## src/rtl/gsensor_spi_reader_pkg.sv

```systemverilog
// Shared constants and FSM encoding for the ADXL345 SPI reader.
// Register addresses, config values, read command flags, state type.
package gsensor_spi_reader_pkg;

  localparam logic [7:0] REG_DATA_FORMAT = 8'h31;
  localparam logic [7:0] REG_POWER_CTL   = 8'h2D;
  localparam logic [7:0] REG_DATAX0      = 8'h32;

  localparam logic [7:0] CFG_DATA_FORMAT = 8'h00;
  localparam logic [7:0] CFG_POWER_CTL   = 8'h08;

  localparam logic [7:0] CMD_READ = 8'h80;
  localparam logic [7:0] CMD_MB   = 8'h40;
  localparam logic [7:0] READ_CMD = CMD_READ | CMD_MB | REG_DATAX0;

  typedef enum logic [2:0] {
    ST_PWRUP,
    ST_WR_FMT,
    ST_WR_PWR,
    ST_IDLE,
    ST_READ,
    ST_UPDATE
  } state_t;

endpackage

```

## src/rtl/gsensor_spi_xfer.sv

```systemverilog
// Byte-count-driven SPI mode 3 transaction engine (MSB first).
// Ports: start/nbytes in, tx per byte_idx, rx+rx_strobe, done, SPI pins.
module gsensor_spi_xfer #(
  parameter int CLK_DIV = 13
) (
  input  logic       clk,
  input  logic       rst_n,
  input  logic       start,
  input  logic [2:0] nbytes,
  input  logic [7:0] tx,
  output logic [2:0] byte_idx,
  output logic [7:0] rx,
  output logic       rx_strobe,
  output logic       done,
  output logic       spi_cs_n,
  output logic       spi_sclk,
  output logic       spi_mosi,
  input  logic       spi_miso
);

  localparam int DW = (CLK_DIV > 1) ? $clog2(CLK_DIV) : 1;

  logic [DW-1:0] cnt;
  logic [6:0]    lvl;
  logic [6:0]    nxt;
  logic [2:0]    nb;
  logic [7:0]    txs;
  logic [7:0]    rxs;
  logic          busy;
  logic          hp_end;
  logic          last;

  // lvl 0 is the lead-in half-period with cs_n low and sclk high;
  // odd levels are sclk low, even levels sclk high.  The final high
  // level doubles as the trailing half-period before cs_n rises.
  assign hp_end   = cnt == DW'(CLK_DIV - 1);
  assign nxt      = lvl + 7'd1;
  assign last     = lvl == {nb, 4'b0000};
  assign byte_idx = lvl[6:4];

  always_ff @(posedge clk or negedge rst_n) begin
    if (!rst_n) begin
      busy      <= 1'b0;
      spi_cs_n  <= 1'b1;
      spi_sclk  <= 1'b1;
      spi_mosi  <= 1'b0;
      cnt       <= '0;
      lvl       <= '0;
      nb        <= '0;
      txs       <= '0;
      rxs       <= '0;
      rx        <= '0;
      rx_strobe <= 1'b0;
      done      <= 1'b0;
    end else begin
      rx_strobe <= 1'b0;
      done      <= 1'b0;
      if (!busy) begin
        if (start) begin
          busy     <= 1'b1;
          spi_cs_n <= 1'b0;
          cnt      <= '0;
          lvl      <= '0;
          nb       <= nbytes;
        end
      end else if (!hp_end) begin
        cnt <= cnt + DW'(1);
      end else begin
        cnt <= '0;
        if (last) begin
          busy     <= 1'b0;
          spi_cs_n <= 1'b1;
          done     <= 1'b1;
        end else begin
          lvl      <= nxt;
          spi_sclk <= ~nxt[0];
          if (!lvl[0]) begin
            if (lvl[3:0] == 4'd0) begin
              spi_mosi <= tx[7];
              txs      <= {tx[6:0], 1'b0};
            end else begin
              spi_mosi <= txs[7];
              txs      <= {txs[6:0], 1'b0};
            end
          end else begin
            rxs <= {rxs[6:0], spi_miso};
            if (lvl[3:0] == 4'hF) begin
              rx        <= {rxs[6:0], spi_miso};
              rx_strobe <= 1'b1;
            end
          end
        end
      end
    end
  end

endmodule

```

## src/rtl/gsensor_spi_reader.sv

```systemverilog
// ADXL345 configure-then-poll reader presenting 10-bit X/Y samples.
// Ports: clk, rst_n, SPI pins, x_acc, y_acc, acc_valid, init_done.
module gsensor_spi_reader #(
  parameter int CLK_DIV       = 13,
  parameter int PWRUP_WAIT    = 50000,
  parameter int SAMPLE_PERIOD = 250000,
  parameter int CS_GAP        = 2
) (
  input  logic       clk,
  input  logic       rst_n,
  output logic       spi_cs_n,
  output logic       spi_sclk,
  output logic       spi_mosi,
  input  logic       spi_miso,
  output logic [9:0] x_acc,
  output logic [9:0] y_acc,
  output logic       acc_valid,
  output logic       init_done
);

  import gsensor_spi_reader_pkg::*;

  localparam int GAP    = CS_GAP * CLK_DIV;
  localparam int GAP_LD = (GAP > 0) ? GAP - 1 : 0;
  localparam int PW     = $clog2(PWRUP_WAIT + 1);
  localparam int SW     = $clog2(SAMPLE_PERIOD + 1);
  localparam int GW     = $clog2(GAP + 2);

  state_t        state;
  state_t        nstate;
  logic [PW-1:0] pw_cnt;
  logic [SW-1:0] timer;
  logic [GW-1:0] gap;
  logic          tick;
  logic          pending;
  logic          launched;
  logic          go;
  logic          start;
  logic [2:0]    nbytes;
  logic [7:0]    tx;
  logic [2:0]    byte_idx;
  logic [7:0]    rx;
  logic          rx_strobe;
  logic          done;
  logic [2:0]    rx_cnt;
  logic [9:0]    xs;
  logic [9:0]    ys;

  assign tick = init_done && (timer == SW'(SAMPLE_PERIOD - 1));
  assign go   = !launched && (gap == '0);

  gsensor_spi_xfer #(
    .CLK_DIV (CLK_DIV)
  ) u_xfer (
    .clk       (clk),
    .rst_n     (rst_n),
    .start     (start),
    .nbytes    (nbytes),
    .tx        (tx),
    .byte_idx  (byte_idx),
    .rx        (rx),
    .rx_strobe (rx_strobe),
    .done      (done),
    .spi_cs_n  (spi_cs_n),
    .spi_sclk  (spi_sclk),
    .spi_mosi  (spi_mosi),
    .spi_miso  (spi_miso)
  );

  always_ff @(posedge clk or negedge rst_n) begin
    if (!rst_n) state <= ST_PWRUP;
    else        state <= nstate;
  end

  always_comb begin
    nstate = state;
    unique case (state)
      ST_PWRUP:  if (pw_cnt == PW'(PWRUP_WAIT - 1)) nstate = ST_WR_FMT;
      ST_WR_FMT: if (done) nstate = ST_WR_PWR;
      ST_WR_PWR: if (done) nstate = ST_IDLE;
      ST_IDLE:   if (pending || tick) nstate = ST_READ;
      ST_READ:   if (done) nstate = ST_UPDATE;
      ST_UPDATE: nstate = ST_IDLE;
      default:   nstate = ST_PWRUP;
    endcase
  end

  always_comb begin
    start  = 1'b0;
    nbytes = 3'd2;
    tx     = 8'h00;
    unique case (state)
      ST_WR_FMT: begin
        start = go;
        tx = (byte_idx == 3'd0) ? REG_DATA_FORMAT : CFG_DATA_FORMAT;
      end
      ST_WR_PWR: begin
        start = go;
        tx = (byte_idx == 3'd0) ? REG_POWER_CTL : CFG_POWER_CTL;
      end
      ST_READ: begin
        start  = go;
        nbytes = 3'd5;
        tx = (byte_idx == 3'd0) ? READ_CMD : 8'h00;
      end
      default: ;
    endcase
  end

  always_ff @(posedge clk or negedge rst_n) begin
    if (!rst_n) begin
      pw_cnt    <= '0;
      timer     <= '0;
      gap       <= '0;
      launched  <= 1'b0;
      pending   <= 1'b0;
      rx_cnt    <= '0;
      xs        <= '0;
      ys        <= '0;
      x_acc     <= '0;
      y_acc     <= '0;
      acc_valid <= 1'b0;
      init_done <= 1'b0;
    end else begin
      acc_valid <= 1'b0;
      pw_cnt <= (state == ST_PWRUP) ? pw_cnt + PW'(1) : '0;
      if (!init_done || tick) timer <= '0;
      else                    timer <= timer + SW'(1);
      // cs_n gap counts from the cycle after cs_n rises
      if (done)            gap <= GW'(GAP_LD);
      else if (gap != '0)  gap <= gap - GW'(1);
      if (start)     launched <= 1'b1;
      else if (done) launched <= 1'b0;
      // one-deep request latch; extra ticks are dropped
      if (state == ST_IDLE && nstate == ST_READ) pending <= 1'b0;
      else if (tick)                             pending <= 1'b1;
      if (start)          rx_cnt <= '0;
      else if (rx_strobe) rx_cnt <= rx_cnt + 3'd1;
      if (rx_strobe && state == ST_READ) begin
        unique case (rx_cnt)
          3'd1:    xs[7:0] <= rx;
          3'd2:    xs[9:8] <= rx[1:0];
          3'd3:    ys[7:0] <= rx;
          3'd4:    ys[9:8] <= rx[1:0];
          default: ;
        endcase
      end
      if (state == ST_UPDATE) begin
        x_acc     <= xs;
        y_acc     <= ys;
        acc_valid <= 1'b1;
      end
      if (state == ST_WR_PWR && done) init_done <= 1'b1;
    end
  end

endmodule
```

## config.mk

```make
export PLATFORM = asap7
export DESIGN_NAME = gsensor_spi_reader
export DESIGN_NICKNAME = d
export VERILOG_FILES = /design/src/rtl/gsensor_spi_reader_pkg.sv /design/src/rtl/gsensor_spi_xfer.sv /design/src/rtl/gsensor_spi_reader.sv
export SDC_FILE = /design/constraint.sdc
export NUM_CORES = 1
export LEC_CHECK = 0
export BUFFER_PORTS_ARGS = -buffer_cell BUFx2_ASAP7_75t_R
export CELL_PAD_IN_SITES_DETAIL_PLACEMENT = 0
export CELL_PAD_IN_SITES_GLOBAL_PLACEMENT = 2
export CORE_ASPECT_RATIO = 0.8
export CORE_UTILIZATION = 45
export CORNER = BC
export CTS_BUF_LIST = BUFx8_ASAP7_75t_R
export DETAILED_ROUTE_END_ITERATION = 12
export GPL_TIMING_DRIVEN = 0
export PLACE_DENSITY = 0.92
export SYNTH_ARGS = -nofsm -noshare
export SYNTH_HDL_FRONTEND = slang
export SYNTH_SLANG_ARGS = --single-unit
```

## constraint.sdc

```tcl
# times in ps, capacitances in fF
create_clock -name clk -period 270 [get_ports clk]
set_clock_uncertainty 10 [all_clocks]
set_input_delay 27 -clock clk [delete_from_list [all_inputs] [get_ports clk]]
set_output_delay 27 -clock clk [all_outputs]
set_load 2 [all_outputs]
```

Word level (Yosys, flattened, before mapping)
Cells that the tools add are included.
Word-level totals
  bits in latches: 0
  memories: 0
  RAM bits: 0
  output and inout port bits: 25
  register bits after elaboration: 132
  word-level logic and storage cells: 134
  bits in read-only memories: 0
  bits of input ports: 3
Cells by class
  divide/modulo/power cells: 0
  mux-type cells: 48
  bitwise logic cells: 4
  add/sub/neg operators: 6
  $mul: 0
  order comparisons: 0
  reduce and logical (&&, ||, !) cells: 31
  equal/unequal tests: 18
  shift operators: 0
Operator list (number)
  2-to-1 mux 7 bit: 4
  2-to-1 mux 3 bit: 8
  case mux 8 bit (3 select lines): 1
  2-to-1 mux 1 bit: 23
  adder 18 x 1 -> 18 bit, second input constant: 1
  == test 18 bit, second input constant: 1
  2-to-1 mux 18 bit: 1
  case mux 3 bit (6 select lines): 1
  adder 16 x 1 -> 16 bit, second input constant: 1
  == test 16 bit, second input constant: 1
  2-to-1 mux 16 bit: 1
  2-to-1 mux 8 bit: 2
  == test 3 x 2 -> 1 bit, second input constant: 4
  == test 3 bit, second input constant: 4
  2-to-1 mux 4 bit: 3
  2-to-1 mux 6 bit: 2
  2-to-1 mux 5 bit: 2
  AND reduction 2 bit: 5
  nonzero test 2 bit: 5
  AND reduction 3 bit: 3
  == test 4 bit, second input constant: 2
  AND reduction 4 bit: 2
  adder 7 x 1 -> 7 bit, second input constant: 1
  == test 7 bit: 1
  15 further kinds: 28

Longest topological paths before layout
Gate-level depths: netlist (run 1).
  depth after elaboration: 8
  mapped depth: 9
  mapped depth without buffers: 5

Hierarchy
From an unflattened synthesis (run 1), not the netlist that was laid out.
Unflattened totals
  cell total of the unflattened synthesis: 591
  area, all modules: 91.504 µm²
Modules (own cells, without submodules)
  gsensor_spi_reader: area each 61.134 µm², instances 1, sequential area each 33.738 µm², cells each 395
  gsensor_spi_xfer: area each 30.370 µm², instances 1, sequential area each 15.921 µm², cells each 196

Least setup slack after synthesis (run 1)
No wires, ideal clock.
  path kind: register to register
  start: register timer[0]
  end: register timer[15]
  library setup time: 14.6 ps
  required time: 245.4 ps
  clock period less this slack: 233.8 ps
  path buffers: 2
  arrival: 209.2 ps
  slack: 36.2 ps
  stages on the path, launching flop included: 8
  path through: DFFASRHQNx1 > BUFx6f > OR5x1 > BUFx3 > OR4x1 > OR3x1 > XOR2x2 > AND2x2
On the way
  longest elaborated chain between the ends: 4
  elaborated cells between the ends (all ways): 5
  classes of those cells: add/sub: 1; eq/ne: 1; mux: 1; reduce/logical: 2
Ends and longest elaborated chain
  start, declared: RTL line gsensor_spi_reader.sv:32  | logic [SW-1:0] timer;
  start signal, assigned: RTL line gsensor_spi_reader.sv:128  | else timer <= timer + SW'(1);
  parallel branches: the longest is 3 deep, another holds adder 18 x 1 -> 18 bit
  2-to-1 mux 18 bit (*): RTL line gsensor_spi_reader.sv:127  | if (!init_done || tick) timer <= '0;
Every way passes the cells marked *.
A chain may end at the register's enable or synchronous reset.

Worst setup path after layout (run 1)
  start: register u_xfer.lvl[0]
  end: register u_xfer.txs[5]
On the way
  longest elaborated chain between the ends: 3
  elaborated cells between the ends (all ways): 6
  classes of those cells: eq/ne: 1; mux: 1; bitwise: 2; reduce/logical: 2
Ends and longest elaborated chain
  start, declared: RTL line gsensor_spi_xfer.sv:24  | logic [6:0] lvl;
  start signal, assigned: RTL line gsensor_spi_xfer.sv:75  | lvl <= nxt;
  == test 7 bit: RTL line gsensor_spi_xfer.sv:38  | assign last = lvl == {nb, 4'b0000};
  inverter 1 bit (no source line)
  AND reduction 4 bit (no source line)
  end signal, assigned: RTL line gsensor_spi_xfer.sv:80  | txs <= {tx[6:0], 1'b0};
  end signal, assigned: RTL line gsensor_spi_xfer.sv:83  | txs <= {txs[6:0], 1'b0};
  end, declared: RTL line gsensor_spi_xfer.sv:27  | logic [7:0] txs;
Several ways; a longest one is shown, not always the timed one.

==> flow_summary.toml, run 1 <==
[outcome]
outcome = "finished clean"

[logic_synthesis]
ys_ff_latch = 130
synth_top_area_cell = "DFFASRHQNx1"
yosys_warnings = 1
synth_ff_type = "DFFASRHQNx1"
synth_cell_types = 33
ys_seq_area_frac = 0.543
synth-async-reset-ratio = 1.00
syn-cell-area_um2 = 90.8
avgSynthCellArea_um2 = 0.156
yosysTopAreaCellShare = 0.543
synth_cells = 583
ys_top_cells_by_count = "DFFASRHQNx1 (130), INVx1 (68), NAND2x1 (51), AOI21x1 (46), AND2x2 (44)"
yosysMostFrequentCell = "DFFASRHQNx1"
synthTopCellsByArea = "DFFASRHQNx1 (54%), AOI21x1 (5.9%), NAND2x1 (4.9%)"

[clocking]
tritoncts = "done"
worstSkewPairLatency_ps = 49
cts_setup_buffers = 0
cts-root-buf = "BUFx8"
cts-htree-levels = 4
cts_num_sinks = 130
clk_pin_slew_ps = 13
numCtsBuffers = 17
clockBufferDepth = 2

[drt]
drc_errors = 0
antenna_left = 0
dr.pass1.iters = 4
drt-initial-drc-count = 87
drt_wl_total_um = 1440
vias = 5683
post_drt_wl_per_cell_um = 1.66
viasPerCell = 6.52

[setup_path]
critPathMaxFanout = 10
critPathLaunchType = "flop"
critPathRequiredTime_ps = 294
crit_type = "reg -> reg"
cp-end-kind = "flop"
arrival_ps = 276

[grt]
grt_max_degree = 62
grt_pass1_wl_um = 2460
grt_use_total = 0.0707
overflow = 0
grt_pass1_vias = 5234

[timing]
period_share = 0.932
slew_violations = 0
setup_viol = 0
worst_pin_slew_ps = 94.3
hold_viol_final = 0
period_minus_slack_ps = 252
slew_headroom = 0.705
fmax_ghz = 3.97
fin_tns_setup_ps = 0
rsz0062_at_grt = "no"

[die]
initial_core_util = 0.462
die_h_um = 14.7
design.core.area_um2 = 197
die_area_um2 = 263
die_x_um = 17.9
rows = 46
io_pins = 28

[layout]
area_growth_pct = 18.7
final_cells = 871
final_nets = 769
drive_above_1_share = 0.270
antenna_cells = 0
num-fill-cells = 1018

[placement]
portBuffers = 27
dp_hpwl_um = 1050
dp.cells = 833
place_congestion = 0.545

[power]
power.leakage_nw = 52.8
ir_drop_uv = 5150
power_density_mw_per_mm2 = 10200

[flow_run]
maxCapViolCount = 0

[hold_path]
hold_class = "in -> reg"
## cell usage in the layout (no fill, tap or decap), types with 17 or more instances in the layout
master,n
DFFASRHQNx1,130
AOI21x1,46
TIEHIx1,130
BUFx8,18
OR3x1,17
OA21x2,32
AND3x1,37
OAI21x1,18
BUFx2,51
AND2x2,44
INVx1,68
NAND2x1,51
## worst max-delay path, cell delays in order (launching register included)
cell and delay, ps:
DFFASRHQNx1 41, BUFx4f 20, AND4x1 16, BUFx3 17, OA211x2 30, BUFx4f 17, OR3x1 30, BUFx4f 23
NAND2x1 10, OA21x2 17
## state kept, by name, indices dropped and copies added (netlist names), 2 cells and up
name	count
gap	5
pw_cnt	16
rx_cnt	3
state	3
timer	18
u_xfer.cnt	4
u_xfer.lvl	7
u_xfer.nb	2
u_xfer.rx	8
u_xfer.rxs	7
u_xfer.txs	7
x_acc	10
xs	10
y_acc	10
ys	10
## logic make-up after synthesis
| group | count (synthesis) | share of synthesized area |
|---|---|---|
| AO/OA/AOI/OAI | 128 | 0.156 |
| XOR/XNOR | 14 | 0.0249 |
| buffers and inverters | 96 | 0.0580 |
| flip-flops | 130 | 0.543 |
| other | 1 | 0.000482 |
| AND/OR/NAND/NOR | 214 | 0.218 |
## cell type report
cell class / count / area (um^2) / share of cell area
well taps: 92 / 2.68 / 0.0249
multi-input cells: 356 / 36.2 / 0.336
repair buffers: 35 / 3.06 / 0.0284
plain buffers: 27 / 2.23 / 0.0207
inverters: 69 / 3.03 / 0.0281
clock inverters: 14 / 2.43 / 0.0226
flip-flops and latches: 130 / 49.3 / 0.457
clock buffers: 18 / 3.15 / 0.0292
tie cells: 130 / 5.69 / 0.0528
## power by group
part,total (W),leakage [nW],switching [W],internal [W]
Sequential,0.000396,13.0,0,0.000396
Combinational,0.0000378,35.9,0.0000322,0.00000560
Clock,0.000671,3.85,0.000332,0.000339
## repair_timing
action,4_1_cts,5_1_grt
hold endpoints to repair,27,2
hold buffers,5,1
resized for setup,0,0
## per-stage QoR
stage / util / hold WS [ps] / worst slack (ps) / total power, W / area [um^2]
floorplan: - / -8.79 / 36.2 / 0.000422 / 96.4
global placement: 0.514 / 28.3 / 21.5 / 0.000437 / 101
detailed placement: 0.518 / 21.4 / 24.3 / 0.000441 / 102
CTS: 0.548 / 0.534 / 21.7 / 0.00111 / 108
global route: 0.548 / 5.67 / 12.4 / 0.00114 / 108
finish: 0.548 / 8.37 / 18.4 / 0.00110 / 108
## layer usage
metal  vias up  global-route usage  wire length, um
M5           0              0.0157               21
M3         219               0.133              701
M2        3252               0.174              618
M4          20              0.0257              101
M1        2192                   -                -
M7           -                   0                0
M6           0                   0                0
## worst paths after layout
check                                start               to  slack (ps)  cells past startpoint
setup / recovery             u_xfer.lvl[0]    u_xfer.txs[5]          18                      9
hold / removal                    spi_miso     u_xfer.rx[0]           8                      4
setup reg to reg             u_xfer.lvl[0]    u_xfer.txs[5]          18                      9
hold reg to reg            u_xfer.spi_cs_n  u_xfer.spi_cs_n          28                      1
max in group asynchronous            rst_n            xs[4]         176                      6
min in group asynchronous            rst_n           gap[3]          10                      5
Power figures use the tool's default switching activity.
==> inputs of run 2 (changes only) <==
- ABC_AREA: not set -> 1
- CORE_UTILIZATION: 45 -> 43
- CTS_BUF_LIST: BUFx8_ASAP7_75t_R -> not set
- PLACE_DENSITY: 0.92 -> 0.9
==> run 2 against run 1 <==
Sequential share of layout area fell by 2.0 points. Power rose by 10%. Hold slack worse by 4.0 ps. Combinational power is 3% higher. Critical path depth unchanged. Non-clock buffer count shrank 6. Wire length increased by 3.5%. Final cell count is 6.1% higher. Maximum frequency is 6.3% higher. Die area grew 8.0%. Critical path type unchanged. Critical endpoint is now u_xfer.lvl[5]. Largest power group unchanged.
==> flow_summary.toml, run 2 <==
[timing]
slew_headroom = 0.574
layout_setup_ws_ps = 33.2
period_share = 0.877
slew_violations = 0
worst_pin_slew_ps = 136
hold_viol_final = 0
rsz0062_at_grt = "no"
fin_tns_setup_ps = 0
period_minus_slack_ps = 237
setup_viol = 0
fmax_ghz = 4.22

[logic_synthesis]
synth_ff_type = "DFFASRHQNx1"
yosysTopAreaCellShare = 0.521
synthTopCellsByArea = "DFFASRHQNx1 (52%), OAI21x1 (7.6%), NOR2x1 (7.5%)"
synth-async-reset-ratio = 1.00
synth_top_area_cell = "DFFASRHQNx1"
syn-cell-area_um2 = 94.7
ys_top_cells_by_count = "DFFASRHQNx1 (130), INVx1 (84), NOR2x1 (81), NAND2x1 (75), OAI21x1 (62)"
ys_ff_latch = 130
yosys_warnings = 1
ys_seq_area_frac = 0.521
yosysMostFrequentCell = "DFFASRHQNx1"
avgSynthCellArea_um2 = 0.150
synth_cells = 630
synth_cell_types = 33

[setup_path]
rrSetupSlack_ps = 33
critPathLaunchType = "flop"
cp_slowest_cell = "DFFASRHQNx1"
path_delay_family = "simple AND/OR/NAND/NOR gates"
crit_buf_inv = 3
critPathMaxFanout = 5
slowest_delay_ps = 51
arrival_ps = 274
crit_type = "reg -> reg"
critPathRequiredTime_ps = 307
path_cells = "INVx2, NOR2x1, NAND2x1, INVx2, NOR2x1, NOR2x1, AOI21x1, INVx2, OAI21x1"
cp-end-kind = "flop"

[drt]
drt_wl_total_um = 1490
dr.pass1.iters = 4
post_drt_wl_per_cell_um = 1.61
wl_m4_um = 88
top_layer_used = "M5"
wl_m3_um = 700
vias = 5764
antenna_left = 0
viasPerCell = 6.24
drt-initial-drc-count = 101
wl_m2_um = 677
drc_errors = 0

[layout]
largest_reg_flops = 18
antenna_cells = 0
reg_top3 = "timer (18), pw_cnt (16)"
finish.utilization = 0.526
area_growth_pct = 19.1
final_nets = 818
largest_register = "timer"
seqCellArea_um2 = 49.3
final_cell_mix = "DFFASRHQNx1 (130), TIEHIx1 (130), INVx1 (84), NOR2x1 (81), NAND2x1 (75)"
multi_input_area_um2 = 39.4
num-fill-cells = 1114
drive_above_1_share = 0.174

[outcome]
outcome = "finished clean"

[power]
power.leakage_nw = 54.1
p_sw_w = 0.000383
p_int_w = 0.000834
p_comb_frac = 0.032
ir_drop_uv = 8410
power_switching_share = 0.315
clkPwrFrac = 0.640
power_density_mw_per_mm2 = 10800
power.share.sequential = 0.328

[grt]
grt_max_degree = 50
grt_pass1_wl_um = 2530
grt_pass1_vias = 5387
overflow = 0
grt_use_total = 0.0682

[placement]
place_congestion = 0.536
dpl_worst_slack_ps = 38.0
portBuffers = 27
dp_hpwl_um = 1120

[die]
io_pins = 28
die_h_um = 15.3
die_x_um = 18.6
initial_core_util = 0.442
die_area_um2 = 284
rows = 48
design.core.area_um2 = 214

[clocking]
worstSkewPairLatency_ps = 63
cts_setup_buffers = 0
cts_num_sinks = 130
numCtsBuffers = 17
clockBufferDepth = 2
clk_pin_slew_ps = 12
tritoncts = "done"
cts-htree-levels = 4
cts-root-buf = "BUFx4"

[flow_run]
maxCapViolCount = 0

[hold_path]
hold_class = "in -> reg"
-- run 2: stage by stage --
stage / cells / power [W] / hold WS, ps / cell area [um^2]
2_1_floorplan: 759 / 0.000426 / -8.79 / 100
3_3_place_gp: 882 / 0.000441 / 27.8 / 105
3_5_place_dp: 884 / 0.000445 / 28.3 / 106
4_1_cts: 924 / 0.00122 / 3.50 / 113
5_1_grt: 924 / 0.00125 / 3.71 / 113
6_report: 924 / 0.00122 / 4.34 / 113
-- run 2: kinds of logic (layout without fill, tap and decap cells) --
logic type                after synthesis  in the layout  share of synthesized area
DFF                                   130            130                      0.521
AOI/OAI and AO/OA                     142            142                      0.158
and+or+nand+nor                       237            237                      0.236
other                                   1            130                   0.000462
buffers and inverters                 107            176                     0.0631
xor gates and xnor gates               13             13                     0.0220
-- run 2: power groups by stage --
stage | clock (W) | sequential, W | combinational, W
final | 0.000779 | 0.000399 | 0.0000388
after global routing | 0.000811 | 0.000399 | 0.0000423
after CTS | 0.000786 | 0.000400 | 0.0000385
after detailed placement | 0 | 0.000409 | 0.0000361
after global placement | 0 | 0.000410 | 0.0000317
after floorplan | 0 | 0.000409 | 0.0000169
-- run 2: final cells by class --
type,instances,area share
tap,96,0.0248
multi-input combinational,392,0.349
inverter,88,0.0349
timing repair buffer,37,0.0285
sequential,130,0.437
clock buffer,19,0.0335
buffer,19,0.0181
tie,130,0.0505
clock inverter,13,0.0232
-- run 2: repair_timing --
item,in CTS,in global routing
hold buffers,8,0
endpoints found under the setup margin,0,0
gates resized for setup,0,0
hold endpoints to repair,38,0
-- run 2: per-layer routing --
metal / vias up / GRT usage
M1: 2251 / -
M2: 3300 / 0.173
M3: 185 / 0.124
M4: 28 / 0.0240
M5: 0 / 0.0149
M6: 0 / 0
M7: - / 0
-- run 2: final timing paths --
kind                               start         endpoint  depth (start not counted)
worst min register to register    gap[1]           gap[1]                          1
worst max-delay path            state[1]    u_xfer.lvl[5]                          9
worst max register to register  state[1]    u_xfer.lvl[5]                          9
min in group asynchronous          rst_n    u_xfer.cnt[3]                          6
max in group asynchronous          rst_n  u_xfer.spi_sclk                          5
worst min-delay path            spi_miso     u_xfer.rx[0]                          6
-- run 2: worst register-to-register path: cells and delay by family (launching register included) --
family / cells / stage delay (ps)
AND/OR/NAND/NOR: 4 / 77
buffers and inverters: 3 / 50
AO/OA/AOI/OAI: 2 / 34
flip-flops: 1 / 51
==> inputs of run 3 (changes only) <==
- clock period: 270 -> 220 ps (I/O delays scaled with it)
==> run 3 against run 2 <==
Register-to-register slack worse by 27 ps. Global-route usage increased by 0.069 points. Maximum frequency up 11%. Core utilization up 1.3 points. Via count is 2.1% higher. Hold slack lost 0.45 ps. Cell area is 2.5% higher. Sequential share of layout area is 1.1 points lower. Critical path depth grew 1. Wire length increased by 1.7%. Largest cell class unchanged. Highest routed layer unchanged.
==> flow_summary.toml, run 3 (synthesis gave the netlist of run 2 again) <==
[setup_path]
critPathMaxFanout = 10
critPathRequiredTime_ps = 256
path_cells = "BUFx6f, NAND2x2, NOR2x2, NAND2x2, OAI21x1, INVx4, BUFx12f, BUFx6f, AO21x1, OAI21x1"
crit_type = "reg -> reg"
critPathLaunchType = "flop"
cp-end-kind = "flop"
crit_buf_inv = 4
arrival_ps = 250
path_delay_family = "buffers and inverters"
cp_slowest_cell = "DFFASRHQNx1"
slowest_delay_ps = 43

[layout]
final_cell_mix = "DFFASRHQNx1 (130), TIEHIx1 (130), INVx1 (82), NOR2x1 (79), NAND2x1 (72)"
largest_reg_flops = 18
drive_above_1_share = 0.208
final_nets = 845
finish.utilization = 0.539
largest_register = "timer"
area_growth_pct = 22.0
reg_top3 = "timer (18), pw_cnt (16)"
antenna_cells = 0
num-fill-cells = 1116

[drt]
drt_wl_total_um = 1520
dr.pass1.iters = 4
drc_errors = 0
vias = 5886
post_drt_wl_per_cell_um = 1.60
drt-initial-drc-count = 109
antenna_left = 0
viasPerCell = 6.19

[grt]
grt_max_degree = 50
grt_pass1_wl_um = 2560
grt_use_total = 0.0689
overflow = 0
grt_pass1_vias = 5441

[die]
die_h_um = 15.3
initial_core_util = 0.442
io_pins = 28
rows = 48
die_x_um = 18.6
die_area_um2 = 284
design.core.area_um2 = 214

[timing]
layout_setup_ws_ps = 5.97
worst_pin_slew_ps = 133
hold_viol_final = 0
fmax_ghz = 4.67
rsz0062_at_grt = "no"
setup_viol = 0
period_minus_slack_ps = 214
slew_violations = 0
period_share = 0.973
slew_headroom = 0.583

[placement]
place_congestion = 0.536
dpl_worst_slack_ps = -12.0
portBuffers = 27
dp_hpwl_um = 1120

[power]
ir_drop_uv = 10300
power.leakage_nw = 58.8
power_density_mw_per_mm2 = 12900

[clocking]
cts-root-buf = "BUFx4"
numCtsBuffers = 17
worstSkewPairLatency_ps = 63
tritoncts = "done"
cts-htree-levels = 4
clk_pin_slew_ps = 14
clockBufferDepth = 2
cts_num_sinks = 130

[outcome]
outcome = "finished clean"

[hold_path]
hold_class = "in -> async"

[flow_run]
maxCapViolCount = 0
-- run 3: cell types whose count changed in the layout (fill, tap and decap cells not counted), sizes merged --
cell  previous run  this run
BUF             75       102
-- run 3: tightest hold or removal path, cell delays in order --
cell and delay, ps:
BUFx2 10, BUFx2 11, BUFx2 11, BUFx3 11, BUFx2 14, BUFx16f 17
-- run 3: repair_timing --
item,CTS,global route
setup buffers,10,17
pin swaps,3,6
setup endpoints to repair,52,38
endpoints found under the hold margin,42,0
resized for setup,3,4
hold buffers,9,0
-- run 3: area by class of cell --
cell class,instances,area (um^2),share of cell area
multi-input cells,392,39.7,0.343
repair buffers,65,5.76,0.0499
clock inverters,13,2.61,0.0226
flip-flops and latches,130,49.3,0.427
clock buffers,19,3.78,0.0327
plain buffers,18,1.95,0.0169
tie cells,130,5.69,0.0492
well taps,96,2.80,0.0242
inverters,88,3.97,0.0343
-- run 3: routing by layer --
metal,part of all wire,routed length (um),GRT usage
M3,0.47,712,0.125
M6,0,0,0
M2,0.45,681,0.177
M5,0.016,24,0.0149
M7,0,0,0
M4,0.065,99,0.0230
-- run 3: final timing paths --
check	from	endpoint	slack, ps	cells past startpoint
max	u_xfer.lvl[0]	u_xfer.txs[2]	6	10
min	rst_n	u_xfer.cnt[3]	4	6
max reg2reg	u_xfer.lvl[0]	u_xfer.txs[2]	6	10
min reg2reg	gap[1]	gap[1]	28	1
max in group asynchronous	rst_n	u_xfer.spi_sclk	122	5
min in group clk	spi_miso	u_xfer.rx[0]	11	7
-- run 3: through the flow --
| step | TNS (ps) | instance area, um^2 | hold WS, ps | cells | total power [W] |
|---|---|---|---|---|---|
| floorplan | 0 | 100 | -13.8 | 759 | 0.000523 |
| global placement | -338 | 105 | 27.8 | 882 | 0.000542 |
| detailed placement | -319 | 106 | 23.6 | 884 | 0.000546 |
| CTS | 0 | 114 | 3.83 | 935 | 0.00150 |
| global route | 0 | 115 | 1.83 | 951 | 0.00154 |
| finish | 0 | 115 | 3.88 | 951 | 0.00149 |
-- run 3: report_power, final --
group | switching (W) | internal (W) | leakage (nW) | total (W)
Combinational | 0.0000403 | 0.00000780 | 41.0 | 0.0000481
Clock | 0.000430 | 0.000526 | 4.67 | 0.000956
Sequential | 0 | 0.000490 | 13.1 | 0.000490
